$ cat src/rtl/mem_lsu_pkg.sv
// Shared opcodes, FSM encoding and bus payload type for the MEM-stage load/store unit.
package mem_lsu_pkg;

    localparam int unsigned DATA_W = 32;
    localparam int unsigned OP_W   = 8;
    localparam int unsigned SEL_W  = 4;

    // Load/store aluOp codes as emitted by the decode stage
    localparam logic [OP_W-1:0] EXE_LB_OP  = 8'b1110_0000;
    localparam logic [OP_W-1:0] EXE_LH_OP  = 8'b1110_0001;
    localparam logic [OP_W-1:0] EXE_LW_OP  = 8'b1110_0011;
    localparam logic [OP_W-1:0] EXE_LBU_OP = 8'b1110_0100;
    localparam logic [OP_W-1:0] EXE_LHU_OP = 8'b1110_0101;
    localparam logic [OP_W-1:0] EXE_SB_OP  = 8'b1110_1000;
    localparam logic [OP_W-1:0] EXE_SH_OP  = 8'b1110_1001;
    localparam logic [OP_W-1:0] EXE_SW_OP  = 8'b1110_1011;

    typedef enum logic [1:0] {
        LSU_IDLE   = 2'd0,
        LSU_ACCESS = 2'd1,
        LSU_DONE   = 2'd2
    } lsu_state_e;

    typedef struct packed {
        logic              we;
        logic [DATA_W-1:0] addr;
        logic [SEL_W-1:0]  sel;
        logic [DATA_W-1:0] wdata;
    } dbus_req_t;

endpackage

$ cat src/rtl/mem_lsu_align.sv
// Combinational lane logic: byte selects, store replication, load extraction/extension
// and alignment check for big-endian MIPS32 memory accesses.
module mem_lsu_align
    import mem_lsu_pkg::*;
(
    input  logic [OP_W-1:0]   alu_op,
    input  logic [1:0]        addr_lo,
    input  logic [DATA_W-1:0] store_data,
    input  logic [DATA_W-1:0] load_word,
    output logic              is_load_c,
    output logic              is_store_c,
    output logic              misaligned_c,
    output logic [SEL_W-1:0]  sel_c,
    output logic [DATA_W-1:0] wdata_c,
    output logic [DATA_W-1:0] load_data_c
);

    logic [7:0]  byte_v;
    logic [15:0] half_v;

    // Big-endian lane pick: address 0 is the most significant byte
    always_comb begin
        byte_v = 8'h00;
        case (addr_lo)
            2'b00:   byte_v = load_word[31:24];
            2'b01:   byte_v = load_word[23:16];
            2'b10:   byte_v = load_word[15:8];
            default: byte_v = load_word[7:0];
        endcase
        half_v = addr_lo[1] ? load_word[15:0] : load_word[31:16];
    end

    always_comb begin
        is_load_c    = 1'b0;
        is_store_c   = 1'b0;
        misaligned_c = 1'b0;
        sel_c        = '0;
        wdata_c      = '0;
        load_data_c  = '0;
        case (alu_op)
            EXE_LB_OP: begin
                is_load_c   = 1'b1;
                sel_c       = 4'b1000 >> addr_lo;
                load_data_c = {{24{byte_v[7]}}, byte_v};
            end
            EXE_LBU_OP: begin
                is_load_c   = 1'b1;
                sel_c       = 4'b1000 >> addr_lo;
                load_data_c = {24'h000000, byte_v};
            end
            EXE_LH_OP: begin
                is_load_c    = 1'b1;
                misaligned_c = addr_lo[0];
                sel_c        = addr_lo[1] ? 4'b0011 : 4'b1100;
                load_data_c  = {{16{half_v[15]}}, half_v};
            end
            EXE_LHU_OP: begin
                is_load_c    = 1'b1;
                misaligned_c = addr_lo[0];
                sel_c        = addr_lo[1] ? 4'b0011 : 4'b1100;
                load_data_c  = {16'h0000, half_v};
            end
            EXE_LW_OP: begin
                is_load_c    = 1'b1;
                misaligned_c = |addr_lo;
                sel_c        = 4'b1111;
                load_data_c  = load_word;
            end
            EXE_SB_OP: begin
                is_store_c = 1'b1;
                sel_c      = 4'b1000 >> addr_lo;
                wdata_c    = {4{store_data[7:0]}};
            end
            EXE_SH_OP: begin
                is_store_c   = 1'b1;
                misaligned_c = addr_lo[0];
                sel_c        = addr_lo[1] ? 4'b0011 : 4'b1100;
                wdata_c      = {2{store_data[15:0]}};
            end
            EXE_SW_OP: begin
                is_store_c   = 1'b1;
                misaligned_c = |addr_lo;
                sel_c        = 4'b1111;
                wdata_c      = store_data;
            end
            default: ;
        endcase
    end

endmodule

$ cat src/rtl/mem_lsu.sv
// MEM-stage load/store unit: drives a req/ack data bus with wait states, stalls the
// pipeline while an access is outstanding, and forwards the write-back bundle.
module mem_lsu
    import mem_lsu_pkg::*;
#(
    parameter int unsigned TIMEOUT = 16
) (
    input  logic        clk,
    input  logic        rst,
    input  logic        mem_wReg,
    input  logic [4:0]  mem_wAddr,
    input  logic [31:0] mem_wData,
    input  logic        mem_wHiLo,
    input  logic [31:0] mem_hiData,
    input  logic [31:0] mem_loData,
    input  logic [7:0]  mem_aluOp,
    input  logic [31:0] mem_mem_addr,
    input  logic [31:0] mem_opNum2,
    output logic        wb_wReg,
    output logic [4:0]  wb_wAddr,
    output logic [31:0] wb_wData,
    output logic        wb_wHiLo,
    output logic [31:0] wb_hiData,
    output logic [31:0] wb_loData,
    output logic        dbus_req,
    output logic        dbus_we,
    output logic [31:0] dbus_addr,
    output logic [3:0]  dbus_sel,
    output logic [31:0] dbus_wdata,
    input  logic [31:0] dbus_rdata,
    input  logic        dbus_ack,
    output logic        stallreq,
    output logic        adel,
    output logic        ades,
    output logic        bus_err
);

    localparam int unsigned CNT_W = (TIMEOUT > 0) ? $clog2(TIMEOUT + 1) : 1;

    lsu_state_e        state;
    logic [CNT_W-1:0]  wait_cnt;
    logic [DATA_W-1:0] rdata_q;
    logic              err_q;

    logic              is_load_c;
    logic              is_store_c;
    logic              misaligned_c;
    logic [SEL_W-1:0]  sel_c;
    logic [DATA_W-1:0] wdata_c;
    logic [DATA_W-1:0] load_data_c;
    logic              go_c;
    logic              timeout_hit_c;
    logic              req_c;
    dbus_req_t         bus_c;

    mem_lsu_align u_align (
        .alu_op       (mem_aluOp),
        .addr_lo      (mem_mem_addr[1:0]),
        .store_data   (mem_opNum2),
        .load_word    (rdata_q),
        .is_load_c    (is_load_c),
        .is_store_c   (is_store_c),
        .misaligned_c (misaligned_c),
        .sel_c        (sel_c),
        .wdata_c      (wdata_c),
        .load_data_c  (load_data_c)
    );

    assign go_c          = (is_load_c | is_store_c) & ~misaligned_c;
    assign timeout_hit_c = (TIMEOUT != 0) && (wait_cnt == CNT_W'(TIMEOUT - 1));

    always_comb begin
        bus_c.we    = is_store_c;
        bus_c.addr  = {mem_mem_addr[31:2], 2'b00};
        bus_c.sel   = sel_c;
        bus_c.wdata = wdata_c;
    end

    // An ack already present in the request cycle completes the access without waiting
    always_ff @(posedge clk) begin
        if (rst) begin
            state    <= LSU_IDLE;
            wait_cnt <= '0;
            rdata_q  <= '0;
            err_q    <= 1'b0;
        end else begin
            case (state)
                LSU_IDLE: begin
                    if (go_c) begin
                        wait_cnt <= '0;
                        err_q    <= 1'b0;
                        if (dbus_ack) begin
                            rdata_q <= dbus_rdata;
                            state   <= LSU_DONE;
                        end else begin
                            state <= LSU_ACCESS;
                        end
                    end
                end
                LSU_ACCESS: begin
                    if (dbus_ack) begin
                        rdata_q <= dbus_rdata;
                        state   <= LSU_DONE;
                    end else if (timeout_hit_c) begin
                        err_q <= 1'b1;
                        state <= LSU_DONE;
                    end else begin
                        wait_cnt <= wait_cnt + CNT_W'(1);
                    end
                end
                LSU_DONE: begin
                    err_q <= 1'b0;
                    state <= LSU_IDLE;
                end
                default: state <= LSU_IDLE;
            endcase
        end
    end

    // Outputs are forced low during reset so an in-flight request is abandoned at once
    always_comb begin
        req_c      = 1'b0;
        dbus_req   = 1'b0;
        dbus_we    = 1'b0;
        dbus_addr  = '0;
        dbus_sel   = '0;
        dbus_wdata = '0;
        stallreq   = 1'b0;
        adel       = 1'b0;
        ades       = 1'b0;
        bus_err    = 1'b0;
        wb_wReg    = 1'b0;
        wb_wAddr   = '0;
        wb_wData   = '0;
        wb_wHiLo   = 1'b0;
        wb_hiData  = '0;
        wb_loData  = '0;
        if (!rst) begin
            wb_wHiLo  = mem_wHiLo;
            wb_hiData = mem_hiData;
            wb_loData = mem_loData;
            wb_wAddr  = mem_wAddr;
            wb_wData  = mem_wData;
            case (state)
                LSU_IDLE: begin
                    if (go_c) begin
                        req_c    = 1'b1;
                        stallreq = 1'b1;
                    end else begin
                        wb_wReg = mem_wReg & ~misaligned_c;
                        adel    = is_load_c & misaligned_c;
                        ades    = is_store_c & misaligned_c;
                    end
                end
                LSU_ACCESS: begin
                    req_c    = 1'b1;
                    stallreq = 1'b1;
                end
                LSU_DONE: begin
                    wb_wReg = mem_wReg & ~err_q;
                    bus_err = err_q;
                    if (is_load_c) begin
                        wb_wData = load_data_c;
                    end
                end
                default: ;
            endcase
            if (req_c) begin
                dbus_req   = 1'b1;
                dbus_we    = bus_c.we;
                dbus_addr  = bus_c.addr;
                dbus_sel   = bus_c.sel;
                dbus_wdata = bus_c.wdata;
            end
        end
    end

endmodule

$ cat config.mk
export PLATFORM = ihp-sg13g2
export DESIGN_NAME = mem_lsu
export DESIGN_NICKNAME = d
export VERILOG_FILES = /design/src/rtl/mem_lsu_pkg.sv /design/src/rtl/mem_lsu_align.sv /design/src/rtl/mem_lsu.sv
export SDC_FILE = /design/constraint.sdc
export NUM_CORES = 1
export LEC_CHECK = 0
export ABC_AREA = 1
export BUFFER_PORTS_ARGS = -buffer_cell sg13g2_buf_2
export CAP_MARGIN = 20
export CORE_UTILIZATION = 38
export DETAILED_ROUTE_END_ITERATION = 6
export PLACE_DENSITY = 0.71
export SKIP_LAST_GASP = 1
export SLEW_MARGIN = 20
export SYNTH_ARGS = -nofsm -noshare
export SYNTH_HDL_FRONTEND = slang
export SYNTH_SLANG_ARGS = --single-unit
$ cat constraint.sdc
create_clock -name clk -period 1.6 [get_ports clk]
set_input_delay 0.16 -clock clk [delete_from_list [all_inputs] [get_ports clk]]
set_output_delay 0.16 -clock clk [all_outputs]
set_load 0.02 [all_outputs]
==> impl_metrics.ini, run 1 <==
[timing]
drv_fanout = 0
fin_crit_ns = 1.614
setup_ws_ns = -0.01384
hold_viol = 0
tns_ns = -0.03739
rsz0062_at_grt = true
fin_crit_sh = 1.009
fin_skew_ns = 0.002028
fmax_mhz = 619.6
finalSetupViolations = 4
tightestPinTransition_ns = 0.2161
max_slew_margin = 0.9138
slew_viol_final = 0

[setup_path]
worstRegToRegCells = 8
cp_slowest_stage_delay_ns = 0.13
path_max_fanout = 3
path_class = input port to output port
r2r_setup_slack_ns = 0.34
crit_required_ns = 1.44
r2r-end = rdata_q[23]$_SDFFE_PP0P_
cp.depth = 17
cp-end-kind = output port
worstPathArrival_ns = 1.45
crit_top_cell = nand2_2
worstReg2RegStart = state[1]$_SDFFE_PP0P_
path_buf_inv = 6
crit_family = simple AND/OR/NAND/NOR gates
startpoint_type = input port
crit_chain = buf_16, inv_8, nand2_2, nor2_2, nand2_2, a21oi_2, inv_2, nand2_2, nand3_1, nand2_2, nand2_2, nor2_2, buf_2, nand2b_2, buf_8, nor2_2, buf_2
critPathSlowestCell = nand3_1

[placed_design]
dp_cells = 1227
io_buffers = 384
dpl_cell_area_mm2 = 0.01205
hpwl_mm = 28.05
place_congestion = 0.5476

[floorplanning]
nWellTaps = 0
initial_core_util = 0.3944
num_io_pins = 387
die_y_um = 179.8
coreArea_mm2 = 0.02021
dieWidth_um = 179.8
rows = 37
fp.dieArea_mm2 = 0.03233

[yosys]
synth.cell_area_mm2 = 0.007969
yosys_warnings = 1
synthCells = 762
synth_cell_types = 26
syn_avg_cell_area_um2 = 10.46
ys_seq_area_frac = 0.2459
synth-seq-cells = 40

[routing]
drt_first_pass_iters = 5
drc = 0
num_vias = 6508
post_drt_wl_per_cell_um = 25.86
drt-initial-drc-count = 389
wirelength_mm = 32.40
viasPerCell = 5.194
ant_nets = 0

[clock_tree]
cts_tree = done
numCtsBuffers = 9
cts_sinks = 40
clockRootBuffer = buf_8
hold_buffers = 0
htree_levels = 3
clk_latency_ns = 0.17
cts.path.max_buffers = 2
path_clk_slew_ns = 0.03

[layout]
num_antenna_cells = 0
final_common_cell = buf_2
most-common-layout-cells = buf_2, nand2_1, nor2b_1
area_growth_pct = 62.14
post-route-util = 0.6394
design_area_mm2 = 0.01292
instances_no_fill = 1253
drive_above_1_share = 0.3903
fin_nets = 1465

[pwr]
p_leak_nw = 535.3
p_per_area_mw_per_mm2 = 210.5
ir_drop_mv = 3.520
finalPower_mw = 2.720

[hold_path]
worstHoldPathType = input port to register
hold_depth = 5
hold_end = rdata_q[14]$_SDFFE_PP0P_
hp-start = dbus_rdata[14]

[status]
violations = setup timing
status = finished with violations

[global_route]
grt_pass1_wl_mm = 44.12
antenna_found_initial = 0
grt_util_all_layers = 0.1208
grt_pass1_vias = 6408
grt_max_degree = 9
grt.overflow.total = 0

[flow_run]
cap_violations = 0
[cell type report]
class                           count  area (um2)
Clock buffer                        9       212.3
Fill cell                        1158        7287
Inverter                           68       391.9
Multi-Input combinational cell    592        5222
Sequential cell                    40        1960
Tie cell                           42       304.8
Timing Repair Buffer              502        4830
[registers in the layout, summed over array words and instances, names as in the netlist]
signal	count
state	2
wait_cnt	5
rdata_q	32
err_q	1
[worst reg2reg max path, stage by stage (launching register included)]
cell      delay, ns
dfrbpq_1       0.19
inv_1          0.06
buf_1          0.21
nand2_2        0.11
buf_1          0.09
nor2_2         0.15
buf_1          0.20
nor2_1         0.07
nor2_1         0.06
[synth_stat cells]
master | number | area share
a21o_1 | 4 | 0.0064
o21ai_1 | 14 | 0.016
buf_2 | 8 | 0.0091
inv_4 | 1 | 0.0014
inv_1 | 66 | 0.045
nand4_1 | 33 | 0.045
mux2_1 | 5 | 0.011
a22oi_1 | 19 | 0.026
a21oi_1 | 72 | 0.082
buf_4 | 2 | 0.0036
nor3_1 | 8 | 0.0091
nand2b_1 | 6 | 0.0068
dfrbpq_1 | 40 | 0.25
tiehi | 1 | 0.00091
nor2b_1 | 110 | 0.13
buf_1 | 45 | 0.041
tielo | 1 | 0.00091
inv_2 | 1 | 0.00091
nor2_1 | 103 | 0.094
nand3_1 | 30 | 0.034
nand2_2 | 5 | 0.0068
buf_8 | 5 | 0.015
nor2b_2 | 1 | 0.0016
nor2_2 | 12 | 0.016
nand2_1 | 169 | 0.15
a21oi_2 | 1 | 0.0018
[timing repair]
| action | CTS | global route |
|---|---|---|
| pin swaps | 2 | 15 |
| setup buffers | 3 | 16 |
| endpoints found under the hold margin | 0 | 0 |
| gates resized for setup | 0 | 79 |
| setup endpoints to repair | 25 | 95 |
| gates cloned | 0 | 0 |
[routing by layer]
layer   part of all wire  wire [um]  track usage
Metal2              0.53      17080       0.2927
Metal5            0.0014         46            0
Metal3              0.44      14210       0.1996
Metal4             0.033       1064            0
[cells by family (layout without fill, tap and decap cells)]
kind of cell    Yosys count  count (layout)  synth area share
simple gates            477             477            0.4930
flops                    40              40            0.2459
mux                       5               5           0.01139
buf+inv                 128             579            0.1159
compound gates          110             110            0.1320
other cells               2              42          0.001822
[worst max path at each step]
stage / from / to / slack [ns]
final: mem_aluOp[4] / dbus_wdata[6] / -0.01
after global routing: mem_aluOp[4] / dbus_addr[29] / -0.09
after CTS: mem_aluOp[4] / dbus_addr[17] / 0.0003
after detailed placement: mem_aluOp[4] / wb_wData[24] / -0.04
after global placement: mem_aluOp[7] / wb_wData[20] / -0.03
after floorplan: mem_aluOp[4] / dbus_wdata[0] / 0.14
[stage by stage]
step | hold WS, ns | setup slack, ns
3_5_place_dp | 0.2710 | -0.04006
6_report | 0.2586 | -0.01384
5_1_grt | 0.2672 | -0.09163
4_1_cts | 0.2441 | 0.0003155
2_1_floorplan | 0.2549 | 0.1430
3_3_place_gp | 0.2703 | -0.03246
[power breakdown]
group	switching (mW)	internal, mW
clock	0.263	0.412
combinational	0.336	0.326
sequential	0.00825	1.37
total	0.607	2.11
(Power assumes the default switching activity.)
==> inputs of run 2 (changes only) <==
--- a/config.mk
+++ b/config.mk
@@ -10,9 +10,10 @@
 export CAP_MARGIN = 20
 export CORE_UTILIZATION = 38
 export DETAILED_ROUTE_END_ITERATION = 6
-export PLACE_DENSITY = 0.71
+export PLACE_DENSITY = 0.7
 export SKIP_LAST_GASP = 1
 export SLEW_MARGIN = 20
 export SYNTH_ARGS = -nofsm -noshare
 export SYNTH_HDL_FRONTEND = slang
+export SYNTH_HIERARCHICAL = 1
 export SYNTH_SLANG_ARGS = --single-unit
==> run 2 against run 1 <==
- the run now ends clean
- maximum frequency is 6.1% higher
- critical endpoint is now wb_wData[27]
- global-route usage is 0.31 points lower
- synthesized area is 2.9% higher
- power hardly changed
- final cell count is 3.0% higher
- highest routed layer unchanged
- clock power is 0.6% lower
==> impl_metrics.ini, run 2 <==
[setup_path]
crit_family = buffers and inverters
crit_required_ns = 1.44
path_max_fanout = 8
startpoint_type = input port
worstPathArrival_ns = 1.36
crit_chain = buf_8, nand2_2, nor3_2, inv_2, nor2b_2, inv_2, nand2_2, inv_2, nor3_2, buf_8, buf_8, buf_16, o21ai_1, a21oi_1, buf_2
path_class = input port to output port
critPathSlowestCell = nor3_2
worstRegToRegCells = 5
cp-end-kind = output port
path_buf_inv = 8
cp_slowest_stage_delay_ns = 0.14
cp.depth = 15

[pwr]
p_per_area_mw_per_mm2 = 204.4
ir_drop_mv = 19.17
p_leak_nw = 568.2

[floorplanning]
initial_core_util = 0.3899
coreArea_mm2 = 0.02103
dieWidth_um = 181.9
rows = 38
fp.dieArea_mm2 = 0.03308
die_y_um = 181.9
nWellTaps = 0
num_io_pins = 387

[routing]
viasPerCell = 4.982
drc = 0
wl_metal4_um = 925
drt_first_pass_iters = 5
post_drt_wl_per_cell_um = 23.81
wirelength_mm = 30.72
dr_wl_metal3_mm = 13.60
ant_nets = 0
drt-initial-drc-count = 369
num_vias = 6427
wl_metal2_mm = 16.19

[layout]
reg_top3 = rdata_q (32), wait_cnt (5), state (2)
largest_register_ffs = 32
fin_nets = 1502
area_growth_pct = 62.29
final_common_cell = buf_2
most-common-layout-cells = buf_2, nor2b_1, nand2_1
drive_above_1_share = 0.4085
fillCellCount = 1237
largest_register = rdata_q
num_antenna_cells = 0

[placed_design]
hpwl_mm = 26.86
io_buffers = 384
place_congestion = 0.6209
place_ws_ns = -0.1039

[flow_run]
cap_violations = 0

[timing]
fmax_mhz = 657.4
tns_ns = 0
slew_viol_final = 0
fin_skew_ns = 0.004971
setup_ws_ns = 0.07875
hold_viol = 0
max_slew_margin = 0.9004
finalSetupViolations = 0
drv_fanout = 0
tightestPinTransition_ns = 0.2498
fin_crit_sh = 0.9508
rsz0062_at_grt = true
fin_crit_ns = 1.521

[yosys]
synthCells = 769
yosys-top-cells-count = nor2b_1, nand2_1, inv_1
synth-seq-cells = 40
synth_cell_types = 30
yosysMostFrequentCell = nor2b_1
synthFlopType = dfrbpq_1
yosys_warnings = 4
netlist.area_leader.share = 0.2390
synth_top_area_cell = dfrbpq_1
ys_seq_area_frac = 0.2390
synth_area_leaders = dfrbpq_1, nor2b_1, nand2_1, o21ai_1, inv_1
synth.cell_area_mm2 = 0.008199
syn_avg_cell_area_um2 = 10.66

[clock_tree]
numCtsBuffers = 9
cts_tree = done
cts.path.max_buffers = 2
clockRootBuffer = buf_8
clk_latency_ns = 0.17
path_clk_slew_ns = 0.03
hold_buffers = 0
cts_sinks = 40
htree_levels = 3

[global_route]
grt_pass1_wl_mm = 44.18
grt.overflow.total = 0
antenna_found_initial = 0
grt_max_degree = 9
grt_pass1_vias = 6262
grt_util_all_layers = 0.1177

[hold_path]
worstHoldPathType = input port to register
hold_depth = 3

[status]
status = complete, no violations
[run 2: logic make-up (layout without fill, tap and decap cells)]
kind of cell / count (synthesis) / in the layout / synth area share
DFF: 40 / 40 / 0.2390
other: 2 / 42 / 0.001770
buffers and inverters: 164 / 645 / 0.1516
and+or+nand+nor: 392 / 392 / 0.4089
muxes: 4 / 4 / 0.008852
AOI/OAI and AO/OA: 167 / 167 / 0.1899
[run 2: through the flow]
step | std cells | utilization | hold slack, ns | power, mW | area (um2)
2_1_floorplan | 809 | - | 0.2641 | 1.702 | 8609
6_report | 1290 | 0.6328 | 0.1892 | 2.720 | 13310
4_1_cts | 1273 | 0.6123 | 0.1775 | 2.708 | 12880
3_3_place_gp | 1257 | 0.5984 | 0.2734 | 2.027 | 12580
5_1_grt | 1290 | 0.6328 | 0.1830 | 2.820 | 13310
3_5_place_dp | 1258 | 0.5988 | 0.2746 | 2.033 | 12590
[run 2: worst reg2reg max path: stages, from the launching register on]
cell and delay (ns):
dfrbpq_1 0.29, o21ai_1 0.19, buf_8 0.13, buf_2 0.12
o21ai_1 0.11, a21oi_1 0.09
[run 2: area by class of cell]
class / instances / area (um2) / share of cell area
Multi-Input combinational cell: 563 / 5164 / 0.3881
Tie cell: 42 / 304.8 / 0.02291
Inverter: 114 / 665.9 / 0.05004
Sequential cell: 40 / 1961 / 0.1474
Clock buffer: 9 / 212.3 / 0.01595
Timing Repair Buffer: 522 / 4999 / 0.3756
[run 2: repair_timing]
| item | 4_1_cts | 5_1_grt |
|---|---|---|
| resized for setup | 7 | 50 |
| endpoints found under the hold margin | 0 | 0 |
| setup buffers | 6 | 17 |
| endpoints found under the setup margin | 62 | 96 |
| pin swaps | 5 | 16 |
[run 2: worst paths after layout]
check	to	from	slack [ns]
worst max-delay path	wb_wData[27]	mem_aluOp[6]	0.08
worst min-delay path	rdata_q[17]$_SDFFE_PP0P_	dbus_rdata[17]	0.19
worst max register to register	rdata_q[20]$_SDFFE_PP0P_	state[0]$_SDFFE_PP0P_	0.53
worst min register to register	wait_cnt[4]$_SDFFE_PP0P_	wait_cnt[4]$_SDFFE_PP0P_	0.28
[run 2: routing by layer]
layer / track usage / share of wire / up-vias
Metal1: - / - / 3427
Metal2: 0.2923 / 0.53 / 2848
Metal3: 0.1896 / 0.44 / 150
Metal4: 0 / 0.030 / 2
Metal5: 0 / 0.00020 / -
[run 2: where the power goes]
part / switching, mW / internal, mW
Clock: 0.260 / 0.412
Combinational: 0.322 / 0.337
Sequential: 0.0110 / 1.38
Total: 0.593 / 2.13
==> inputs of run 3 (changes only) <==
--- a/config.mk
+++ b/config.mk
@@ -8,9 +8,9 @@
 export ABC_AREA = 1
 export BUFFER_PORTS_ARGS = -buffer_cell sg13g2_buf_2
 export CAP_MARGIN = 20
-export CORE_UTILIZATION = 38
+export CORE_UTILIZATION = 44
 export DETAILED_ROUTE_END_ITERATION = 6
-export PLACE_DENSITY = 0.7
+export PLACE_DENSITY = 0.8
 export SKIP_LAST_GASP = 1
 export SLEW_MARGIN = 20
 export SYNTH_ARGS = -nofsm -noshare
==> run 3 against run 2 <==
- combinational power hardly changed
- maximum frequency shrank 4.9%
- final area down 0.22%
- global-route usage up 1.2 points
- non-clock buffer count fell by 20
- critical path depth grew 2
- hold slack lost 0.096 ns
- sequential power barely moved
- worst setup slack got worse by 0.079 ns
- first-iteration DRC count shrank 16%
==> impl_metrics.ini, run 3 (synthesis results as in run 2) <==
[status]
status = complete, no violations

[setup_path]
path_class = input port to output port
crit_required_ns = 1.44
cp-end-kind = output port
path_max_fanout = 7
worstPathArrival_ns = 1.44
startpoint_type = input port

[layout]
area_growth_pct = 61.94
reg_top3 = rdata_q (32), wait_cnt (5), state (2)
most-common-layout-cells = buf_2, nand2_1, nor2b_1
drive_above_1_share = 0.4197
fin_nets = 1482
num_antenna_cells = 0
largest_register = rdata_q
final_common_cell = buf_2
instances_no_fill = 1270
post-route-util = 0.7388
largest_register_ffs = 32

[pwr]
switching_share = 0.2263
p_leak_nw = 394.7
ir_drop_mv = 2.523
clkPwrFrac = 0.176
pwr-share-comb = 0.267
p_int_mw = 1.919
power.switching_uw = 561.4
p_per_area_mw_per_mm2 = 186.8
seqPwrFrac = 0.557

[clock_tree]
numCtsBuffers = 9
cts_sinks = 40
hold_buffers = 0
htree_levels = 3
path_clk_slew_ns = 0.04
cts.path.max_buffers = 2
cts_tree = done
clockRootBuffer = buf_4
clk_latency_ns = 0.23

[floorplanning]
num_io_pins = 387
dieWidth_um = 171.5
nWellTaps = 0
fp.dieArea_mm2 = 0.02942
rows = 35
coreArea_mm2 = 0.01797
die_y_um = 171.5
initial_core_util = 0.4562

[global_route]
grt_pass1_wl_mm = 43.19
grt.overflow.total = 0
grt_pass1_vias = 6212
grt_max_degree = 9
antenna_found_initial = 0
grt_util_all_layers = 0.1299

[routing]
drt-initial-drc-count = 310
wirelength_mm = 30.75
drt_first_pass_iters = 4
drc = 0
viasPerCell = 5.105
dr_wl_metal3_mm = 13.66
wl_metal4_mm = 1.255
wl_metal2_mm = 15.83
post_drt_wl_per_cell_um = 24.21
ant_nets = 0
num_vias = 6483

[timing]
hold_viol = 0
finalSetupViolations = 0
max_slew_margin = 0.9035
tightestPinTransition_ns = 0.2419
slew_viol_final = 0
fin_crit_ns = 1.600
setup_ws_ns = 0.0001312
fmax_mhz = 625.1
drv_fanout = 0
fin_crit_sh = 0.9999
fin_skew_ns = 0.005304
rsz0062_at_grt = true

[flow_run]
cap_violations = 0

[placed_design]
place_congestion = 0.6074
place_ws_ns = -0.2009
io_buffers = 384
dp_cells = 1244
hpwl_mm = 26.20

[hold_path]
worstHoldPathType = input port to register
[run 3: cell types whose count changed in the layout (fill, tap and decap cells not counted), moves of 2 or more]
cell     previous run  this run
buf_1              95        72
buf_4               4        14
buf_8              30        24
buf_2             399       394
nor2b_1           116       111
nor2b_2            31        36
buf_16              3         7
inv_2               5         7
[run 3: critical path: stages]
cell and delay [ns]:
buf_16 0.06, inv_8 0.02, nand2_2 0.06, nor2_2 0.10
nand2_2 0.11, inv_2 0.06, o21ai_1 0.09, inv_1 0.07
nor2_2 0.04, nor2_2 0.07, nor2_2 0.06, nor2_2 0.09
inv_4 0.07, buf_8 0.09, buf_2 0.08, nor2b_1 0.08
buf_2 0.12
[run 3: final timing paths]
check        slack, ns                startpoint  depth (start not counted)                        to
min reg2reg       0.29  wait_cnt[4]$_SDFFE_PP0P_                          1  wait_cnt[4]$_SDFFE_PP0P_
max             0.0001              mem_aluOp[4]                         17             dbus_addr[25]
max reg2reg       0.56     state[0]$_SDFFE_PP0P_                          6  rdata_q[26]$_SDFFE_PP0P_
min               0.09                       rst                          2     state[0]$_SDFFE_PP0P_
[run 3: layout make-up]
type / count / area, um2
fillers: 930 / 4694
flip-flops and latches: 40 / 1961
repair buffers: 502 / 5053
tie cells: 42 / 304.8
inverters: 114 / 664.1
multi-input cells: 563 / 5164
clock buffers: 9 / 130.6
[run 3: what timing repair did]
item / in CTS / in global routing
endpoints found under the setup margin: 56 / 94
pin swaps: 3 / 19
setup buffers: 4 / 13
gates resized for setup: 14 / 47
[run 3: power groups by stage]
| stage | clock [mW] | combinational [mW] | sequential (mW) |
|---|---|---|---|
| after floorplan | 0 | 0.309 | 1.39 |
| after global placement | 0 | 0.620 | 1.40 |
| after global routing | 0.474 | 0.708 | 1.38 |
| final | 0.437 | 0.661 | 1.38 |
| after detailed placement | 0 | 0.629 | 1.40 |
| after CTS | 0.441 | 0.633 | 1.38 |
[run 3: stage by stage]
stage	instance area, um2	power, mW	setup TNS (ns)	hold slack (ns)
finish	13280	2.481	0	0.09309
global route	13280	2.565	-2.984	0.08550
CTS	12860	2.457	0	0.08973
detailed placement	12630	2.028	-1.591	0.2780
global placement	12610	2.019	0	0.2750
floorplan	8609	1.702	0	0.2641
[run 3: per-layer routing]
metal	track usage	part of all wire
Metal2	0.3180	0.51
Metal3	0.2118	0.44
Metal4	0.0004643	0.041
Metal5	0	0
